===== src/rtl/collision_pair_sequencer_if.sv =====
// Colliding-pair stream from the sequencer FIFO head to the collision-response stage.
interface collision_pair_sequencer_if #(
   parameter int IDX_W = 4
);
   logic             pair_valid;
   logic             pair_ready;
   logic [IDX_W-1:0] pair_a;
   logic [IDX_W-1:0] pair_b;

   modport master (output pair_valid, output pair_a, output pair_b, input pair_ready);
   modport slave  (input pair_valid, input pair_a, input pair_b, output pair_ready);
endinterface


===== src/rtl/collision_pair_sequencer.sv =====
// Narrow-phase sweep over all object pairs (i<j), feeding a combinational detector and queueing hits.
// Optional macro STATIC_SKIP_EN: pairs whose objects both have zero velocity are not evaluated.
module collision_pair_sequencer #(
   parameter  int MAX_OBJS   = 16,
   parameter  int FIFO_DEPTH = 8,
   localparam int IDX_W      = $clog2(MAX_OBJS)
) (
   input  logic                       clk_i,
   input  logic                       rst_ni,
   input  logic                       start_i,
   input  logic        [IDX_W:0]      num_objs_i,
   output logic        [IDX_W-1:0]    obj_addr_o,
   input  logic        [207:0]        obj_rdata_i,
   output logic signed [7:0]          widthA_o,
   output logic signed [7:0]          heightA_o,
   output logic signed [31:0]         posA_x_o,
   output logic signed [31:0]         posA_y_o,
   output logic signed [31:0]         velA_x_o,
   output logic signed [31:0]         velA_y_o,
   output logic signed [15:0]         uA_x_o,
   output logic signed [15:0]         uA_y_o,
   output logic signed [15:0]         vA_x_o,
   output logic signed [15:0]         vA_y_o,
   output logic signed [7:0]          widthB_o,
   output logic signed [7:0]          heightB_o,
   output logic signed [31:0]         posB_x_o,
   output logic signed [31:0]         posB_y_o,
   output logic signed [31:0]         velB_x_o,
   output logic signed [31:0]         velB_y_o,
   output logic signed [15:0]         uB_x_o,
   output logic signed [15:0]         uB_y_o,
   output logic signed [15:0]         vB_x_o,
   output logic signed [15:0]         vB_y_o,
   input  logic                       is_collision_i,
   collision_pair_sequencer_if.master pair_if,
   output logic                       busy_o,
   output logic                       done_o,
   output logic        [15:0]         collision_count_o
);

   localparam int REC_W = 208;
   localparam int PTR_W = $clog2(FIFO_DEPTH);
   localparam int CNT_W = PTR_W + 1;

   localparam logic [IDX_W-1:0] IDX_ONE  = IDX_W'(1);
   localparam logic [IDX_W:0]   N_TWO    = (IDX_W+1)'(2);
   localparam logic [IDX_W:0]   N_MAX    = (IDX_W+1)'(MAX_OBJS);
   localparam logic [IDX_W+1:0] EXT_ONE  = (IDX_W+2)'(1);
   localparam logic [IDX_W+1:0] EXT_TWO  = (IDX_W+2)'(2);
   localparam logic [PTR_W-1:0] PTR_ONE  = PTR_W'(1);
   localparam logic [CNT_W-1:0] CNT_ONE  = CNT_W'(1);
   localparam logic [CNT_W-1:0] FULL_LVL = CNT_W'(FIFO_DEPTH);

   typedef enum logic [2:0] {
      S_IDLE,
      S_RD_A,
      S_LD_A,
      S_RD_B,
      S_LD_B,
      S_EVAL,
      S_PUSH,
      S_DONE
   } state_t;

   state_t               state_q, state_d;
   logic [IDX_W:0]       n_q, n_d;
   logic [IDX_W-1:0]     i_q, i_d;
   logic [IDX_W-1:0]     j_q, j_d;
   logic [IDX_W-1:0]     addr_q, addr_d;
   logic [REC_W-1:0]     opa_q, opa_d;
   logic [REC_W-1:0]     opb_q, opb_d;
   logic [15:0]          count_q, count_d;

   logic [2*IDX_W-1:0]   fifo_mem [FIFO_DEPTH];
   logic [PTR_W-1:0]     wr_ptr_q, rd_ptr_q;
   logic [CNT_W-1:0]     fill_q, fill_d;
   logic                 fifo_full;
   logic                 push;
   logic                 pop;
   logic                 advance;
   logic                 more_j;
   logic                 more_i;
   logic [IDX_W:0]       n_req;

   function automatic logic [IDX_W:0] clamp_count(input logic [IDX_W:0] req);
      logic [IDX_W:0] res;
      res = (req > N_MAX) ? N_MAX : req;
      return res;
   endfunction

   function automatic logic [15:0] sat_inc16(input logic [15:0] val);
      logic [15:0] res;
      res = (val == 16'hFFFF) ? val : val + 16'd1;
      return res;
   endfunction

`ifdef STATIC_SKIP_EN
   function automatic logic is_static(input logic [REC_W-1:0] rec);
      return rec[127:64] == 64'd0;
   endfunction
`endif

   assign n_req  = clamp_count(num_objs_i);
   // j+1 < n and i+2 < n, widened so MAX_OBJS itself is representable.
   assign more_j = ({2'b00, j_q} + EXT_ONE) < {1'b0, n_q};
   assign more_i = ({2'b00, i_q} + EXT_TWO) < {1'b0, n_q};

   always_ff @(posedge clk_i or negedge rst_ni) begin
      if (!rst_ni) begin
         state_q <= S_IDLE;
         n_q     <= '0;
         i_q     <= '0;
         j_q     <= '0;
         addr_q  <= '0;
         opa_q   <= '0;
         opb_q   <= '0;
         count_q <= '0;
      end else begin
         state_q <= state_d;
         n_q     <= n_d;
         i_q     <= i_d;
         j_q     <= j_d;
         addr_q  <= addr_d;
         opa_q   <= opa_d;
         opb_q   <= opb_d;
         count_q <= count_d;
      end
   end

   always_comb begin
      state_d = state_q;
      n_d     = n_q;
      i_d     = i_q;
      j_d     = j_q;
      addr_d  = addr_q;
      opa_d   = opa_q;
      opb_d   = opb_q;
      count_d = count_q;
      push    = 1'b0;
      advance = 1'b0;

      case (state_q)
         S_IDLE: begin
            if (start_i) begin
               n_d     = n_req;
               i_d     = '0;
               count_d = '0;
               if (n_req < N_TWO) begin
                  state_d = S_DONE;
               end else begin
                  addr_d  = '0;
                  state_d = S_RD_A;
               end
            end
         end
         S_RD_A: state_d = S_LD_A;
         S_LD_A: begin
            opa_d   = obj_rdata_i;
            j_d     = i_q + IDX_ONE;
            addr_d  = i_q + IDX_ONE;
            state_d = S_RD_B;
         end
         S_RD_B: state_d = S_LD_B;
         S_LD_B: begin
            opb_d = obj_rdata_i;
`ifdef STATIC_SKIP_EN
            if (is_static(opa_q) && is_static(obj_rdata_i)) begin
               advance = 1'b1;
            end else begin
               state_d = S_EVAL;
            end
`else
            state_d = S_EVAL;
`endif
         end
         S_EVAL: begin
            if (is_collision_i) begin
               state_d = S_PUSH;
            end else begin
               advance = 1'b1;
            end
         end
         S_PUSH: begin
            // A full FIFO parks the FSM here with operands and indices untouched.
            if (!fifo_full) begin
               push    = 1'b1;
               count_d = sat_inc16(count_q);
               advance = 1'b1;
            end
         end
         S_DONE:  state_d = S_IDLE;
         default: state_d = S_IDLE;
      endcase

      if (advance) begin
         if (more_j) begin
            j_d     = j_q + IDX_ONE;
            addr_d  = j_q + IDX_ONE;
            state_d = S_RD_B;
         end else if (more_i) begin
            i_d     = i_q + IDX_ONE;
            addr_d  = i_q + IDX_ONE;
            state_d = S_RD_A;
         end else begin
            state_d = S_DONE;
         end
      end
   end

   // Pair FIFO: a push against a full FIFO waits a cycle even if a pop happens now.
   assign fifo_full          = (fill_q == FULL_LVL);
   assign pair_if.pair_valid = (fill_q != '0);
   assign pop                = pair_if.pair_valid && pair_if.pair_ready;
   assign {pair_if.pair_a, pair_if.pair_b} = fifo_mem[rd_ptr_q];

   always_comb begin
      fill_d = fill_q;
      case ({push, pop})
         2'b10:   fill_d = fill_q + CNT_ONE;
         2'b01:   fill_d = fill_q - CNT_ONE;
         default: fill_d = fill_q;
      endcase
   end

   always_ff @(posedge clk_i or negedge rst_ni) begin
      if (!rst_ni) begin
         wr_ptr_q <= '0;
         rd_ptr_q <= '0;
         fill_q   <= '0;
      end else begin
         fill_q <= fill_d;
         if (push) wr_ptr_q <= wr_ptr_q + PTR_ONE;
         if (pop)  rd_ptr_q <= rd_ptr_q + PTR_ONE;
      end
   end

   always_ff @(posedge clk_i) begin
      if (push) fifo_mem[wr_ptr_q] <= {i_q, j_q};
   end

   assign obj_addr_o        = addr_q;
   assign busy_o            = (state_q != S_IDLE);
   assign done_o            = (state_q == S_DONE);
   assign collision_count_o = count_q;

   assign widthA_o  = opa_q[207:200];
   assign heightA_o = opa_q[199:192];
   assign posA_x_o  = opa_q[191:160];
   assign posA_y_o  = opa_q[159:128];
   assign velA_x_o  = opa_q[127:96];
   assign velA_y_o  = opa_q[95:64];
   assign uA_x_o    = opa_q[63:48];
   assign uA_y_o    = opa_q[47:32];
   assign vA_x_o    = opa_q[31:16];
   assign vA_y_o    = opa_q[15:0];

   assign widthB_o  = opb_q[207:200];
   assign heightB_o = opb_q[199:192];
   assign posB_x_o  = opb_q[191:160];
   assign posB_y_o  = opb_q[159:128];
   assign velB_x_o  = opb_q[127:96];
   assign velB_y_o  = opb_q[95:64];
   assign uB_x_o    = opb_q[63:48];
   assign uB_y_o    = opb_q[47:32];
   assign vB_x_o    = opb_q[31:16];
   assign vB_y_o    = opb_q[15:0];

endmodule


===== src/flat_wrapper.sv =====
// flat-port wrapper written by rule: the top's interface ports become plain ports
module collision_pair_sequencer_flat 
#(
   parameter  int MAX_OBJS   = 16,
   parameter  int FIFO_DEPTH = 8,
   localparam int IDX_W      = $clog2(MAX_OBJS)
)
  (clk_i, rst_ni, start_i, num_objs_i, obj_addr_o, obj_rdata_i, widthA_o, heightA_o, posA_x_o, posA_y_o, velA_x_o, velA_y_o, uA_x_o, uA_y_o, vA_x_o, vA_y_o, widthB_o, heightB_o, posB_x_o, posB_y_o, velB_x_o, velB_y_o, uB_x_o, uB_y_o, vB_x_o, vB_y_o, is_collision_i, busy_o, done_o, collision_count_o, pair_if_pair_valid, pair_if_pair_a, pair_if_pair_b, pair_if_pair_ready);
  collision_pair_sequencer_if #(.IDX_W(($clog2(MAX_OBJS)))) pair_if_i ();
  input  logic clk_i;
  input  logic rst_ni;
  input  logic start_i;
  input  logic        [IDX_W:0] num_objs_i;
  output logic        [IDX_W-1:0] obj_addr_o;
  input  logic        [207:0] obj_rdata_i;
  output logic signed [7:0] widthA_o;
  output logic signed [7:0] heightA_o;
  output logic signed [31:0] posA_x_o;
  output logic signed [31:0] posA_y_o;
  output logic signed [31:0] velA_x_o;
  output logic signed [31:0] velA_y_o;
  output logic signed [15:0] uA_x_o;
  output logic signed [15:0] uA_y_o;
  output logic signed [15:0] vA_x_o;
  output logic signed [15:0] vA_y_o;
  output logic signed [7:0] widthB_o;
  output logic signed [7:0] heightB_o;
  output logic signed [31:0] posB_x_o;
  output logic signed [31:0] posB_y_o;
  output logic signed [31:0] velB_x_o;
  output logic signed [31:0] velB_y_o;
  output logic signed [15:0] uB_x_o;
  output logic signed [15:0] uB_y_o;
  output logic signed [15:0] vB_x_o;
  output logic signed [15:0] vB_y_o;
  input  logic is_collision_i;
  output logic busy_o;
  output logic done_o;
  output logic        [15:0] collision_count_o;
  output wire logic [$bits(pair_if_i.pair_valid)-1:0] pair_if_pair_valid;
  output wire logic [$bits(pair_if_i.pair_a)-1:0] pair_if_pair_a;
  output wire logic [$bits(pair_if_i.pair_b)-1:0] pair_if_pair_b;
  input wire logic [$bits(pair_if_i.pair_ready)-1:0] pair_if_pair_ready;
  assign pair_if_pair_valid = pair_if_i.pair_valid;
  assign pair_if_pair_a = pair_if_i.pair_a;
  assign pair_if_pair_b = pair_if_i.pair_b;
  assign pair_if_i.pair_ready = pair_if_pair_ready;
  collision_pair_sequencer #(.MAX_OBJS(MAX_OBJS), .FIFO_DEPTH(FIFO_DEPTH)) u_core (.clk_i(clk_i), .rst_ni(rst_ni), .start_i(start_i), .num_objs_i(num_objs_i), .obj_addr_o(obj_addr_o), .obj_rdata_i(obj_rdata_i), .widthA_o(widthA_o), .heightA_o(heightA_o), .posA_x_o(posA_x_o), .posA_y_o(posA_y_o), .velA_x_o(velA_x_o), .velA_y_o(velA_y_o), .uA_x_o(uA_x_o), .uA_y_o(uA_y_o), .vA_x_o(vA_x_o), .vA_y_o(vA_y_o), .widthB_o(widthB_o), .heightB_o(heightB_o), .posB_x_o(posB_x_o), .posB_y_o(posB_y_o), .velB_x_o(velB_x_o), .velB_y_o(velB_y_o), .uB_x_o(uB_x_o), .uB_y_o(uB_y_o), .vB_x_o(vB_x_o), .vB_y_o(vB_y_o), .is_collision_i(is_collision_i), .pair_if(pair_if_i), .busy_o(busy_o), .done_o(done_o), .collision_count_o(collision_count_o));
endmodule

===== config.mk =====
export PLATFORM = asap7
export DESIGN_NAME = collision_pair_sequencer_flat
export DESIGN_NICKNAME = d
export VERILOG_FILES = /design/src/rtl/collision_pair_sequencer_if.sv /design/src/rtl/collision_pair_sequencer.sv /design/src/flat_wrapper.sv
export SDC_FILE = /design/constraint.sdc
export NUM_CORES = 1
export LEC_CHECK = 0
export BUFFER_PORTS_ARGS = -buffer_cell BUFx2_ASAP7_75t_R
export CAP_MARGIN = 25
export CORE_ASPECT_RATIO = 0.5
export CORE_MARGIN = 1
export CORE_UTILIZATION = 55
export CORNER = WC
export CTS_BUF_LIST = BUFx8_ASAP7_75t_R
export DETAILED_ROUTE_END_ITERATION = 16
export MAX_ROUTING_LAYER = M5
export PLACE_DENSITY_LB_ADDON = 0.3
export SYNTH_ARGS = -nofsm -noshare
export SYNTH_HDL_FRONTEND = slang
export SYNTH_SLANG_ARGS = --single-unit

===== constraint.sdc =====
# times in ps, capacitances in fF
create_clock -name clk_i -period 670 [get_ports clk_i]
set_input_delay 134 -clock clk_i [delete_from_list [all_inputs] [get_ports clk_i]]
set_output_delay 134 -clock clk_i [all_outputs]
set_load 2 [all_outputs]

# Word level (Yosys, flattened, before mapping)
# Memory sizes are Yosys's and may differ from the RTL's.
# Cells that the tools add are included.
totals:
  wordCells: 84
  register_bits: 462
  mem_count: 1
  output_inout_bits: 447
  mem_bits_rw: 64
op_classes:
  eq_ne: 16
  n_mux: 33
  magnitude_cmp: 4
  reduce_logical: 10
  n_addsub: 9
mem_list:
  columns: ["memory", "words", "word_bits", "read_ports", "rd_clocked_by_memory_dff", "wr", "line_no", "rtl"]
  rows:
  - ["u_core.fifo_mem", 8, 8, 1, 0, 1, "collision_pair_sequencer.sv:74", "logic [2*IDX_W-1:0] fifo_mem [FIFO_DEPTH];"]
op_table:
  columns: ["cell", "n"]
  rows:
  - ["4-bit 2-to-1 mux", 13]
  - ["16-bit 2-to-1 mux", 3]
  - ["16-bit one-hot mux with 2 select lines", 1]
  - ["3-bit one-hot mux with 7 select lines", 1]
  - ["3-bit 2-to-1 mux", 6]
  - ["16-bit by 1-bit adder with 16-bit output, second input constant", 1]
  - ["16-bit equality test, second input constant", 1]
  - ["4-bit one-hot mux with 2 select lines", 2]
  - ["4-bit by 1-bit adder with 4-bit output, second input constant", 3]
  - ["3-bit equality test, second input constant", 4]
  - ["6-bit by 5-bit < comparator with 1-bit output", 2]
  - ["8-bit nonzero test", 1]
  - ["3-bit by 1-bit adder with 3-bit output, second input constant", 2]
  - ["3-bit by 2-bit equality test with 1-bit output, second input constant", 2]
  - ["2-bit inequality test, second input constant", 3]
  - ["3-bit by 2-bit inequality test with 1-bit output, second input constant", 2]
  - ["4-bit by 1-bit adder with 5-bit output, second input constant", 1]
  - ["4-bit by 2-bit adder with 5-bit output, second input constant", 1]
  - ["5-bit > comparator, second input constant", 1]
  - ["5-bit by 2-bit < comparator with 1-bit output, second input constant", 1]
  - ["1-bit 2-to-1 mux", 5]
  - ["5-bit 2-to-1 mux", 1]
  - ["4-bit equality test, second input constant", 1]
  - ["4-bit AND reduction", 1]
  - ["12 further kinds", 13]

# Depth between registers and ports, before layout
# Gate-level depths: netlist of run 1.
logic_depth:
  word_depth: 9
  depth_mapped: 10
  depth_no_buf: 7

# Worst setup path after synthesis of run 1
# Ideal clock, no wire load.
synth_timing:
  path_kind: "reg2reg"
  start: "register u_core.j_q[2]"
  end: "register u_core.j_q[0]"
  setup_ps: 10.6
  slack_ps: 136.9
  required_time_ps: 659.4
  period_less_slack_ps: 533.1
  path_stages_with_launch: 10
  arrival_ps: 522.6
  cell_sequence: "DFFASRHQNx1 NOR3x1 AND3x1 OR3x1 OR5x1 AND3x1 BUFx6f OR3x1 OA211x2 BUFx6f"
synth_via:
  elab_chain_cells: 4
synth_rtl:
  columns: ["element", "line_no", "rtl"]
  rows:
  - ["start: declaration", "collision_pair_sequencer.sv:68", "logic [IDX_W-1:0] j_q, j_d;"]
  - ["start signal: assignment", "collision_pair_sequencer.sv:122", "j_q <= j_d;"]
  - ["4-bit by 1-bit adder with 5-bit output", "collision_pair_sequencer.sv:105", "assign more_j = ({2'b00, j_q} + EXT_ONE) < {1'b0, n_q};"]
  - ["6-bit by 5-bit < comparator with 1-bit output", "collision_pair_sequencer.sv:105", null]
  - ["4-bit 2-to-1 mux", "collision_pair_sequencer.sv:196", "if (more_j) begin"]
  - ["4-bit 2-to-1 mux", "collision_pair_sequencer.sv:195", "if (advance) begin"]
# No other way between the ends.
# A chain may end at the register's enable or synchronous reset.

# Worst setup path after layout of run 1
layout_timing:
  start: "register u_core.rd_ptr_q[0]"
  end: "output pair_if_pair_a[0]"
layout_via:
  elab_chain_cells: 1
layout_rtl:
  columns: ["element", "line_no", "rtl"]
  rows:
  - ["start: declaration", "collision_pair_sequencer.sv:75", "logic [PTR_W-1:0] wr_ptr_q, rd_ptr_q;"]
  - ["start signal: assignment", "collision_pair_sequencer.sv:233", "if (pop) rd_ptr_q <= rd_ptr_q + PTR_ONE;"]
  - ["memory read 8 x 8 bit", null, null]
  - ["end: declaration", "flat_wrapper.sv:41", "output wire logic [$bits(pair_if_i.pair_a)-1:0] pair_if_pair_a;"]
# No other way between the ends.

==> out/metrics.csv, run 1 <==
metric,value,unit
drt_iter0_markers,619,
sw_frac_of_total,36.65,%
seq_area,193.8,µm²
critPathBufInv,2,
port-buffer-count,664,
setup_viol,0,
clock_latency,127,ps
holdCritPathClass,input pin to async pin,
postRouteAntennaNets,0,
fin_hold_ws,17.94,ps
die_y,19.66,µm
rsz0062_at_grt,no,
cts_tree,done,
max_slew_margin,8.740,%
ios,665,
tns,0,ps
n_antenna_cell,0,
drtPass1Iterations,4,
drive_above_1_share,38.91,%
cp.required,536,ps
clockPowerShare,14.1,%
routed_wl,9045,µm
worstSetupStartpointType,flip-flop,
wl_per_cell,2.431,µm
netlist_area,343.2,µm²
grt.overflow.total,0,
yosys_warnings,1,
cp.arrival,511,ps
multi_input_area,117.5,µm²
synthSimpleGateAreaFrac,16.91,%
synth_comb_area_leader,simple AND/OR/NAND/NOR gates,
crit_chain,BUFx2 -> NAND2x1 -> OA211x2 -> OR3x1 -> OA21x2 -> BUFx2,
synth_compound_gate_area_share,16.36,%
power_leakage,4391,nW
vias_per_cell,7.063,
path_depth,6,
fp-row-count,65,
critPathTopFamily,buffers and inverters,
fill_cells,3246,
place_inst,3623,
cts.sink_count,526,
cap_viol_max_count,0,
cpMostUsedCell,BUFx2,
vdd_drop_max,2.825,mV
gp_congestion,0.7287,
slowest_stage,DFFASRHQNx1,
die-area,733.9,µm²
crit_path_max_incr_delay,94,ps
most-common-layout-cells,"BUFx2 (690), INVx1 (510), DFFASRHQNx1 (462), TIEHIx1 (462), AND2x2 (457)",
end_kind,output pin,
finalMaxSlewViolations,0,
startpoint,u_core.rd_ptr_q[0],
clk_pin_slew,25,ps
nets,3735,
p_per_area,8726,mW/mm²
final-hold-violation-count,0,
intPower,0.002340,W
timing.rr.end,u_core.obj_addr_o[2],
num_vias,26270,
pwr-share-comb,49.5,%
cts_root_buffer,BUFx8,
cts_max_path_buffers,3,
grt_max_degree,90,
final_common_cell,BUFx2,
grt_pass1_wl,13330,µm
areaGrowthSynthToFinish,23.60,%
yosysUniqueCellTypes,35,
path_max_fanout,22,
critPathCapture,pair_if_pair_a[0],
post-dp-hpwl,6848,µm
period_share,96.29,%
crit_type,flip-flop to output pin,
numCtsBuffers,55,
synth_xor_area_share,0.9814,%
power,0.003701,W
min_period,645.2,ps
worstRegToRegCells,7,
synth-seq-cells,526,
placed_area,410.9,µm²
instances_no_fill,3720,
synth.avg_cell_area,0.1416,µm²
h-tree-depth,2,
syn_inst,2424,
worst_pin_slew,292.0,ps
final_area,424.2,µm²
r2r_setup_slack,72,ps
initial_core_util,55.46,%
die_w,37.33,µm
share_seq_of_total_power,36.4,%
r2r_start,u_core.j_q[0],
clock_skew,9.659,ps
yosys.area_share.adder,0,%
grt_use_total,18.83,%
fmax,1550,MHz
core_region_area,618.8,µm²
grt_pass1_vias,23250,
seq_area_frac_synth,56.47,%
drc_errors,0,
outcome,"finished, final reports clean",
switching_power,0.001356,W
==> cell usage after synthesis, drive strengths merged <==
cell type,number,area (µm²)
AO221,2,0.2916
BUF,138,10.41
NAND2,84,7.348
AO32,3,0.3499
OAI21,18,2.100
AOI211,1,0.1750
AND5,1,0.1166
NAND3,1,0.1604
AO21,438,38.32
DFFHQN,64,18.66
AO22,3,0.3937
AND2,457,39.98
OAI22,1,0.1458
AO211,2,0.4666
OR5,4,0.4666
OR4,5,0.5103
NOR3,3,0.4811
INV,489,21.40
XNOR2,20,3.208
AND3,22,1.925
TIEHI,1,0.04374
AO222,3,0.5249
OR2,17,1.487
OA21,65,6.634
AOI221,1,0.2041
AND4,9,0.9185
NOR2,14,1.225
AOI21,26,3.033
XOR2,1,0.1604
OA211,30,3.499
OR3,39,3.412
DFFASRHQN,462,175.1
==> power by group through the flow <==
stage / clock [W] / combinational (W) / sequential [W]
after floorplan: 0 / 0.00132 / 0.00134
after global placement: 0 / 0.00180 / 0.00136
after detailed placement: 0 / 0.00181 / 0.00137
after CTS: 0.000522 / 0.00182 / 0.00135
after global routing: 0.000548 / 0.00190 / 0.00137
final: 0.000521 / 0.00183 / 0.00135
==> kinds of logic (layout without fill, tap and decap cells) <==
group | count (synthesis) | count (layout)
compound gates | 593 | 593
xor+xnor | 21 | 21
other cells | 1 | 462
simple gates | 656 | 656
flops | 526 | 526
buf+inv | 627 | 1299
==> flip-flops by register name (all words and copies together) (netlist names) <==
| register | cells |
|---|---|
| u_core.collision_count_o | 16 |
| u_core.fifo_mem | 64 |
| u_core.fill_q | 4 |
| u_core.i_q | 4 |
| u_core.j_q | 4 |
| u_core.n_q | 5 |
| u_core.obj_addr_o | 4 |
| u_core.opa_q | 208 |
| u_core.opb_q | 208 |
| u_core.rd_ptr_q | 3 |
| u_core.state_q | 3 |
| u_core.wr_ptr_q | 3 |
==> stage by stage <==
step           setup WS (ps)  utilization, %
4_1_cts                17.82           68.53
5_1_grt                1.566           68.54
2_1_floorplan          136.9               -
3_5_place_dp           81.93           66.39
6_report               24.84           68.54
3_3_place_gp           96.74           66.39
==> worst min-delay path by stage <==
stage	end	slack, ps	cells after the start
global placement	u_core.fifo_mem[6][5]	77	1
global route	u_core.opb_q[121]	10	1
finish	u_core.opb_q[121]	18	1
detailed placement	u_core.fifo_mem[6][1]	78	1
floorplan	u_core.fifo_mem[6][1]	74	1
CTS	u_core.opb_q[186]	19	1
==> metal layers <==
layer	wire length, µm	up-vias	share of wire [%]	track usage (%)
M7	0	-	0	-
M3	4404	2328	49	30.26
M4	1113	775	12	4.060
M5	863	0	9.5	6.895
M6	0	0	0	-
M1	-	9165	-	-
M2	2664	14010	29	29.96
==> area by class of cell <==
cell class,instances,share of cell area (%)
timing repair buffer,713,12.54
inverter,489,5.049
sequential,526,45.69
tap,163,1.121
multi-input combinational,1270,27.71
clock buffer,68,2.805
tie,462,4.764
clock inverter,29,0.3231
==> worst register-to-register path, stage by stage, from the launching register on <==
cell         delay [ps]
DFFASRHQNx1         144
NOR3x1               78
AND3x1               44
OR3x1                53
OR5x1                83
NAND2x1              58
AO21x1               62
AO222x2              51
==> timing repair <==
item | 4_1_cts | 5_1_grt
endpoints found under the hold margin | 0 | 0
setup endpoints to repair | 0 | 4
hold buffers | 0 | 0
setup buffers | 0 | 0
resized for setup | 0 | 3
No activity file was read; power rests on OpenSTA's default activity.
==> run 2, diff against run 1 <==
--- a/config.mk
+++ b/config.mk
@@ -15,6 +15,8 @@
 export DETAILED_ROUTE_END_ITERATION = 16
 export MAX_ROUTING_LAYER = M5
 export PLACE_DENSITY_LB_ADDON = 0.3
+export RECOVER_POWER = 50
+export SETUP_SLACK_MARGIN = 20.0
 export SYNTH_ARGS = -nofsm -noshare
 export SYNTH_HDL_FRONTEND = slang
 export SYNTH_SLANG_ARGS = --single-unit
==> run 2 against run 1 <==
The flow now finishes with violations (slew limit). Register-to-register slack is essentially flat. Power is essentially flat. Flip-flop and latch count is the same. Die area is the same. Worst setup slack gained 21 ps. Largest power group unchanged.
==> out/metrics.csv, run 2 (same netlist as run 1, synthesis figures left out) <==
metric,value,unit,change
outcome,"complete, but fails checks",,"was finished, final reports clean"
violations,slew limit,,
cts_post_setup_buffers_inserted,0,,unchanged
die-area,733.9,µm²,unchanged
n_antenna_cell,0,,unchanged
end_kind,output pin,,unchanged
most-common-layout-cells,"BUFx2 (696), INVx1 (510), DFFASRHQNx1 (462), TIEHIx1 (462), AND2x2 (457)",,"was BUFx2 (690), INVx1 (510), DFFASRHQNx1 (462), TIEHIx1 (462), AND2x2 (457)"
whs_path_depth,3,,
h-tree-depth,2,,unchanged
path_depth,5,,was 6
vias_per_cell,7.068,,was 7.063
reg_top3,"u_core.opa_q: 208 flops, u_core.opb_q: 208 flops, u_core.fifo_mem: 64 flops",,unchanged
holdCritPathClass,input pin to flip-flop,,was input pin to async pin
ios,665,,unchanged
areaGrowthSynthToFinish,23.52,%,was 23.60%
period_share,93.14,%,was 96.29%
wl_per_cell,2.435,µm,was 2.431 µm
setup_viol,0,,unchanged
gp_congestion,0.7287,,unchanged
finalMaxSlewViolations,262,,was 0
r2r_setup_slack,73,ps,was 72 ps
cts_hold_buf,0,,unchanged
worstSetupStartpointType,flip-flop,,unchanged
drt_iter0_markers,640,,was 619
nets,3735,,unchanged
die_w,37.33,µm,unchanged
critPathTopFamily,flip-flops,,was buffers and inverters
cts.sink_count,526,,unchanged
grt_max_degree,90,,unchanged
worstRegToRegCells,7,,unchanged
path_max_fanout,39,,was 22
cp.arrival,490,ps,was 511 ps
final_common_cell,BUFx2,,unchanged
p_per_area,8733,mW/mm²,was 8726 mW/mm²
final_area,423.9,µm²,was 424.2 µm²
initial_core_util,55.46,%,unchanged
postRouteAntennaNets,0,,unchanged
timing.rr.end,u_core.obj_addr_o[2],,unchanged
place_inst,3623,,unchanged
worst_pin_slew,587.0,ps,was 292.0 ps
fmax,1602,MHz,was 1550 MHz
r2r_start,u_core.j_q[0],,unchanged
vdd_drop_max,2.821,mV,was 2.825 mV
fp-row-count,65,,unchanged
port-buffer-count,664,,unchanged
startpoint,u_core.rd_ptr_q[1],,was u_core.rd_ptr_q[0]
drive_above_1_share,38.91,%,unchanged
fill_cells,3253,,was 3246
crit_path_max_incr_delay,107,ps,was 94 ps
drtPass1Iterations,5,,was 4
critPathCapture,pair_if_pair_b[3],,was pair_if_pair_a[0]
placed_area,410.9,µm²,unchanged
clock_latency,127,ps,about the same
cts_root_buffer,BUFx8,,unchanged
crit_type,flip-flop to output pin,,unchanged
num_vias,26290,,was 26270
clk_pin_slew,24,ps,was 25 ps
clock_skew,9.545,ps,was 9.659 ps
grt_pass1_wl,13330,µm,about the same
core_region_area,618.8,µm²,unchanged
cp.required,536,ps,about the same
power,0.003702,W,was 0.003701 W
rsz0062_at_grt,no,,unchanged
slowest_stage,DFFASRHQNx1,,unchanged
critPathBufInv,2,,unchanged
final-hold-violation-count,0,,unchanged
routed_wl,9058,µm,was 9045 µm
crit_chain,BUFx6f -> OA211x2 -> OR3x1 -> OA21x2 -> BUFx2,,was BUFx2 -> NAND2x1 -> OA211x2 -> OR3x1 -> OA21x2 -> BUFx2
cts_tree,done,,unchanged
drc_errors,0,,unchanged
numCtsBuffers,55,,unchanged
power_leakage,4385,nW,was 4391 nW
cap_viol_max_count,0,,unchanged
tns,0,ps,unchanged
max_slew_margin,-83.43,%,was 8.740%
grt_use_total,18.83,%,about the same
cts_max_path_buffers,3,,unchanged
instances_no_fill,3720,,unchanged
grt.overflow.total,0,,unchanged
post-dp-hpwl,6848,µm,unchanged
min_period,624.0,ps,was 645.2 ps
grt_pass1_vias,23250,,about the same
die_y,19.66,µm,unchanged
==> run 2: cell count changes in the layout (fill, tap and decap cells not counted) <==
cell / before / now
BUFx5: 6 / 4
BUFx4f: 1 / 0
BUFx3: 5 / 3
BUFx8: 69 / 68
BUFx2: 690 / 696
==> run 2: stage by stage <==
stage                     hold slack (ps)  setup slack (ps)  utilization, %
after floorplan                     74.45             136.9               -
after global placement              76.61             96.74           66.39
after detailed placement            78.24             81.93           66.39
after CTS                           18.72             22.73           68.54
after global routing                41.73             24.06           68.50
final                               49.97             45.97           68.50
==> run 2: how the worst min path moves through the flow <==
| stage | from | to | slack (ps) |
|---|---|---|---|
| after global routing | num_objs_i[4] | u_core.n_q[3] | 42 |
| after CTS | rst_ni | u_core.opb_q[186] | 19 |
| after global placement | u_core.fifo_mem[6][5] | u_core.fifo_mem[6][5] | 77 |
| after detailed placement | u_core.fifo_mem[6][1] | u_core.fifo_mem[6][1] | 78 |
| final | num_objs_i[4] | u_core.n_q[3] | 50 |
| after floorplan | u_core.fifo_mem[6][1] | u_core.fifo_mem[6][1] | 74 |
==> run 2: area by class of cell <==
class                           count  area (µm²)  share of cell area [%]
Tie cell                          462       20.21                   4.767
Sequential cell                   526       193.8                   45.72
Timing Repair Buffer              713       52.93                   12.49
Clock inverter                     29       1.371                  0.3233
Clock buffer                       68       11.90                   2.807
Inverter                          489       21.42                   5.053
Tap cell                          163       4.753                   1.121
Multi-Input combinational cell   1270       117.5                   27.73
==> run 2: metal layers <==
metal,part of all wire (%),vias to the layer above,wire length (µm),GRT usage [%]
M6,0,0,0,-
M7,0,-,0,-
M2,29,14040,2666,29.96
M3,49,2307,4415,30.26
M4,12,785,1114,4.060
M5,9.5,0,862,6.900
M1,-,9165,-,-
==> run 2: worst reg2reg max path, stage by stage, from the launching register on <==
cell         delay, ps
DFFASRHQNx1        144
NOR3x1              77
AND3x1              44
OR3x1               53
OR5x1               83
NAND2x1             58
AO21x1              62
AO222x2             51
==> run 2: what timing repair did <==
action                                  CTS  global route
resized for setup                         3             3
endpoints found under the setup margin    4             8
cloned                                    0             0
==> run 2: where the power goes <==
part | leakage (nW) | switching (W) | internal (W) | total [W]
Clock | 237 | 0.000247 | 0.000274 | 0.000522
Combinational | 2900 | 0.000974 | 0.000853 | 0.00183
Sequential | 1250 | 0.000134 | 0.00121 | 0.00135
Total | 4380 | 0.00136 | 0.00234 | 0.00370
==> run 3, diff against run 2 <==
==> constraint.sdc (replaced) <==
# times in ps, capacitances in fF
create_clock -name clk_i -period 680 [get_ports clk_i]
set_input_delay 136 -clock clk_i [delete_from_list [all_inputs] [get_ports clk_i]]
set_output_delay 136 -clock clk_i [all_outputs]
set_load 2 [all_outputs]
==> run 3 against run 2 <==
The run still ends with slew limit unresolved. Worst setup slack got worse by 9.2 ps. Critical path depth did not move. Hold slack improved by 0.24 ps. Sequential share of layout area barely moved. Cell count fell by 0.11%. Critical path type unchanged. Largest power group unchanged.
==> out/metrics.csv, run 3 (same netlist as run 1, synthesis figures left out) <==
metric,value,unit,change
outcome,"complete, but fails checks",,unchanged
violations,slew limit,,unchanged
grt_use_total,18.99,%,was 18.83%
grt_max_degree,91,,was 90
cts.sink_count,526,,unchanged
final_area,423.8,µm²,was 423.9 µm²
die_y,19.66,µm,unchanged
nets,3728,,was 3735
drtPass1Iterations,4,,was 5
drive_above_1_share,38.76,%,was 38.91%
vdd_drop_max,2.485,mV,was 2.821 mV
final-hold-violation-count,0,,unchanged
most-common-layout-cells,"BUFx2 (690), INVx1 (513), DFFASRHQNx1 (462), TIEHIx1 (462), AND2x2 (457)",,"was BUFx2 (696), INVx1 (510), DFFASRHQNx1 (462), TIEHIx1 (462), AND2x2 (457)"
fmax,1555,MHz,
cap_viol_max_count,0,,unchanged
clock_skew,9.897,ps,was 9.545 ps
setup_viol,0,,unchanged
fin_hold_ws,50.21,ps,was 49.97 ps
use_m3,30.81,%,was 30.26%
areaGrowthSynthToFinish,23.48,%,was 23.52%
core_region_area,618.8,µm²,unchanged
cts_tree,done,,unchanged
wl_per_cell,2.460,µm,was 2.435 µm
crit_type,flip-flop to output pin,,unchanged
post-dp-hpwl,6772,µm,was 6848 µm
holdCritPathClass,input pin to flip-flop,,unchanged
worstSetupStartpointType,flip-flop,,unchanged
postRouteAntennaNets,0,,unchanged
wl_m3,4489,µm,was 4415 µm
path_max_fanout,39,,unchanged
vias_per_cell,7.047,,was 7.068
period_share,94.60,%,
grtUsagem4,4.361,%,was 4.060%
min_period,643.3,ps,
port-buffer-count,664,,unchanged
cts_root_buffer,BUFx8,,unchanged
num_vias,26190,,was 26290
clk_pin_slew,24,ps,about the same
die-area,733.9,µm²,unchanged
worst_pin_slew,647.5,ps,was 587.0 ps
power_leakage,4378,nW,was 4385 nW
placed_area,410.0,µm²,was 410.9 µm²
gp_congestion,0.7041,,was 0.7287
cp.arrival,507,ps,was 490 ps
end_kind,output pin,,unchanged
cts_max_path_buffers,3,,unchanged
finalMaxSlewViolations,268,,was 262
drt_iter0_markers,667,,was 640
reg_top3,"u_core.opa_q: 208 flops, u_core.opb_q: 208 flops, u_core.fifo_mem: 64 flops",,unchanged
drc_errors,0,,unchanged
grt_pass1_wl,13380,µm,was 13330 µm
use_m2,29.51,%,was 29.96%
n_antenna_cell,0,,unchanged
die_w,37.33,µm,unchanged
h-tree-depth,2,,unchanged
p_per_area,8640,mW/mm²,was 8733 mW/mm²
routed_wl,9140,µm,was 9058 µm
rsz0062_at_grt,no,,unchanged
max_slew_margin,-102.3,%,was -83.43%
whs_path_depth,3,,unchanged
wl_m4,1129,µm,was 1114 µm
grt_pass1_vias,23190,,was 23250
grt.overflow.total,0,,unchanged
ios,665,,unchanged
fp-row-count,65,,unchanged
top_usage_layer,M3,,unchanged
wl_m2,2659,µm,was 2666 µm
tns,0,ps,unchanged
numCtsBuffers,56,,was 55
worstRegToRegCells,7,,unchanged
cp.required,544,ps,was 536 ps
final_common_cell,BUFx2,,unchanged
clock_latency,129,ps,was 127 ps
initial_core_util,55.46,%,unchanged
run 3: changes by cell type in the layout (fill, tap and decap cells not counted):
cell | previous run | this run
BUFx2 | 696 | 690
INVx1 | 510 | 513
BUFx8 | 68 | 72
BUFx3 | 3 | 4
INVx2 | 7 | 4
BUFx6f | 10 | 7
run 3: path summary, 6_finish.rpt:
check	start	end	slack (ps)
max in group asynchronous	rst_ni	u_core.n_q[1]	149
hold reg to reg	u_core.fifo_mem[6][6]	u_core.fifo_mem[6][6]	77
setup / recovery	u_core.rd_ptr_q[1]	pair_if_pair_b[3]	37
hold / removal	num_objs_i[4]	u_core.n_q[3]	50
setup reg to reg	u_core.j_q[0]	u_core.obj_addr_o[2]	88
min in group asynchronous	rst_ni	u_core.opa_q[148]	87
run 3: area by class of cell:
type / count / area [µm²]
Clock buffer: 72 / 12.60
Clock inverter: 29 / 1.327
Fill cell: 3291 / 195.1
Inverter: 489 / 21.42
Multi-Input combinational cell: 1270 / 117.5
Sequential cell: 526 / 193.8
Tap cell: 163 / 4.753
Tie cell: 462 / 20.21
Timing Repair Buffer: 705 / 52.14
run 3: layer usage:
metal  share of wire (%)  vias up
M1                     -     9154
M2                    29    13950
M3                    49     2331
M4                    12      747
M5                   9.4        0
M6                     0        0
M7                     0        -
run 3: per-stage QoR:
step | utilization, % | worst slack [ps] | cells | total power [W]
floorplan | - | 146.9 | 2885 | 0.002621
global placement | 66.26 | 107.0 | 3615 | 0.003107
detailed placement | 66.26 | 99.29 | 3615 | 0.003126
CTS | 68.51 | 20.51 | 3716 | 0.003653
global route | 68.48 | 20.95 | 3716 | 0.003772
finish | 68.48 | 36.74 | 3716 | 0.003661
run 3: power breakdown:
part / leakage, nW / switching [W] / internal, W
clock: 249 / 0.000247 / 0.000285
combinational: 2880 / 0.000957 / 0.000835
sequential: 1250 / 0.000136 / 0.00120
total: 4380 / 0.00134 / 0.00232
run 3: critical path, cell delays in order (launching register included):
cell and delay, ps:
DFFASRHQNx1 104, BUFx5 78, OA211x2 78, OR3x1 46
OA21x2 28, BUFx2 37
run 3: repair_timing:
| action | in CTS | in global routing |
|---|---|---|
| setup buffers | 0 | 0 |
| resized for setup | 0 | 6 |
| setup endpoints to repair | 0 | 8 |
| hold endpoints to repair | 0 | 0 |
| hold buffers | 0 | 0 |
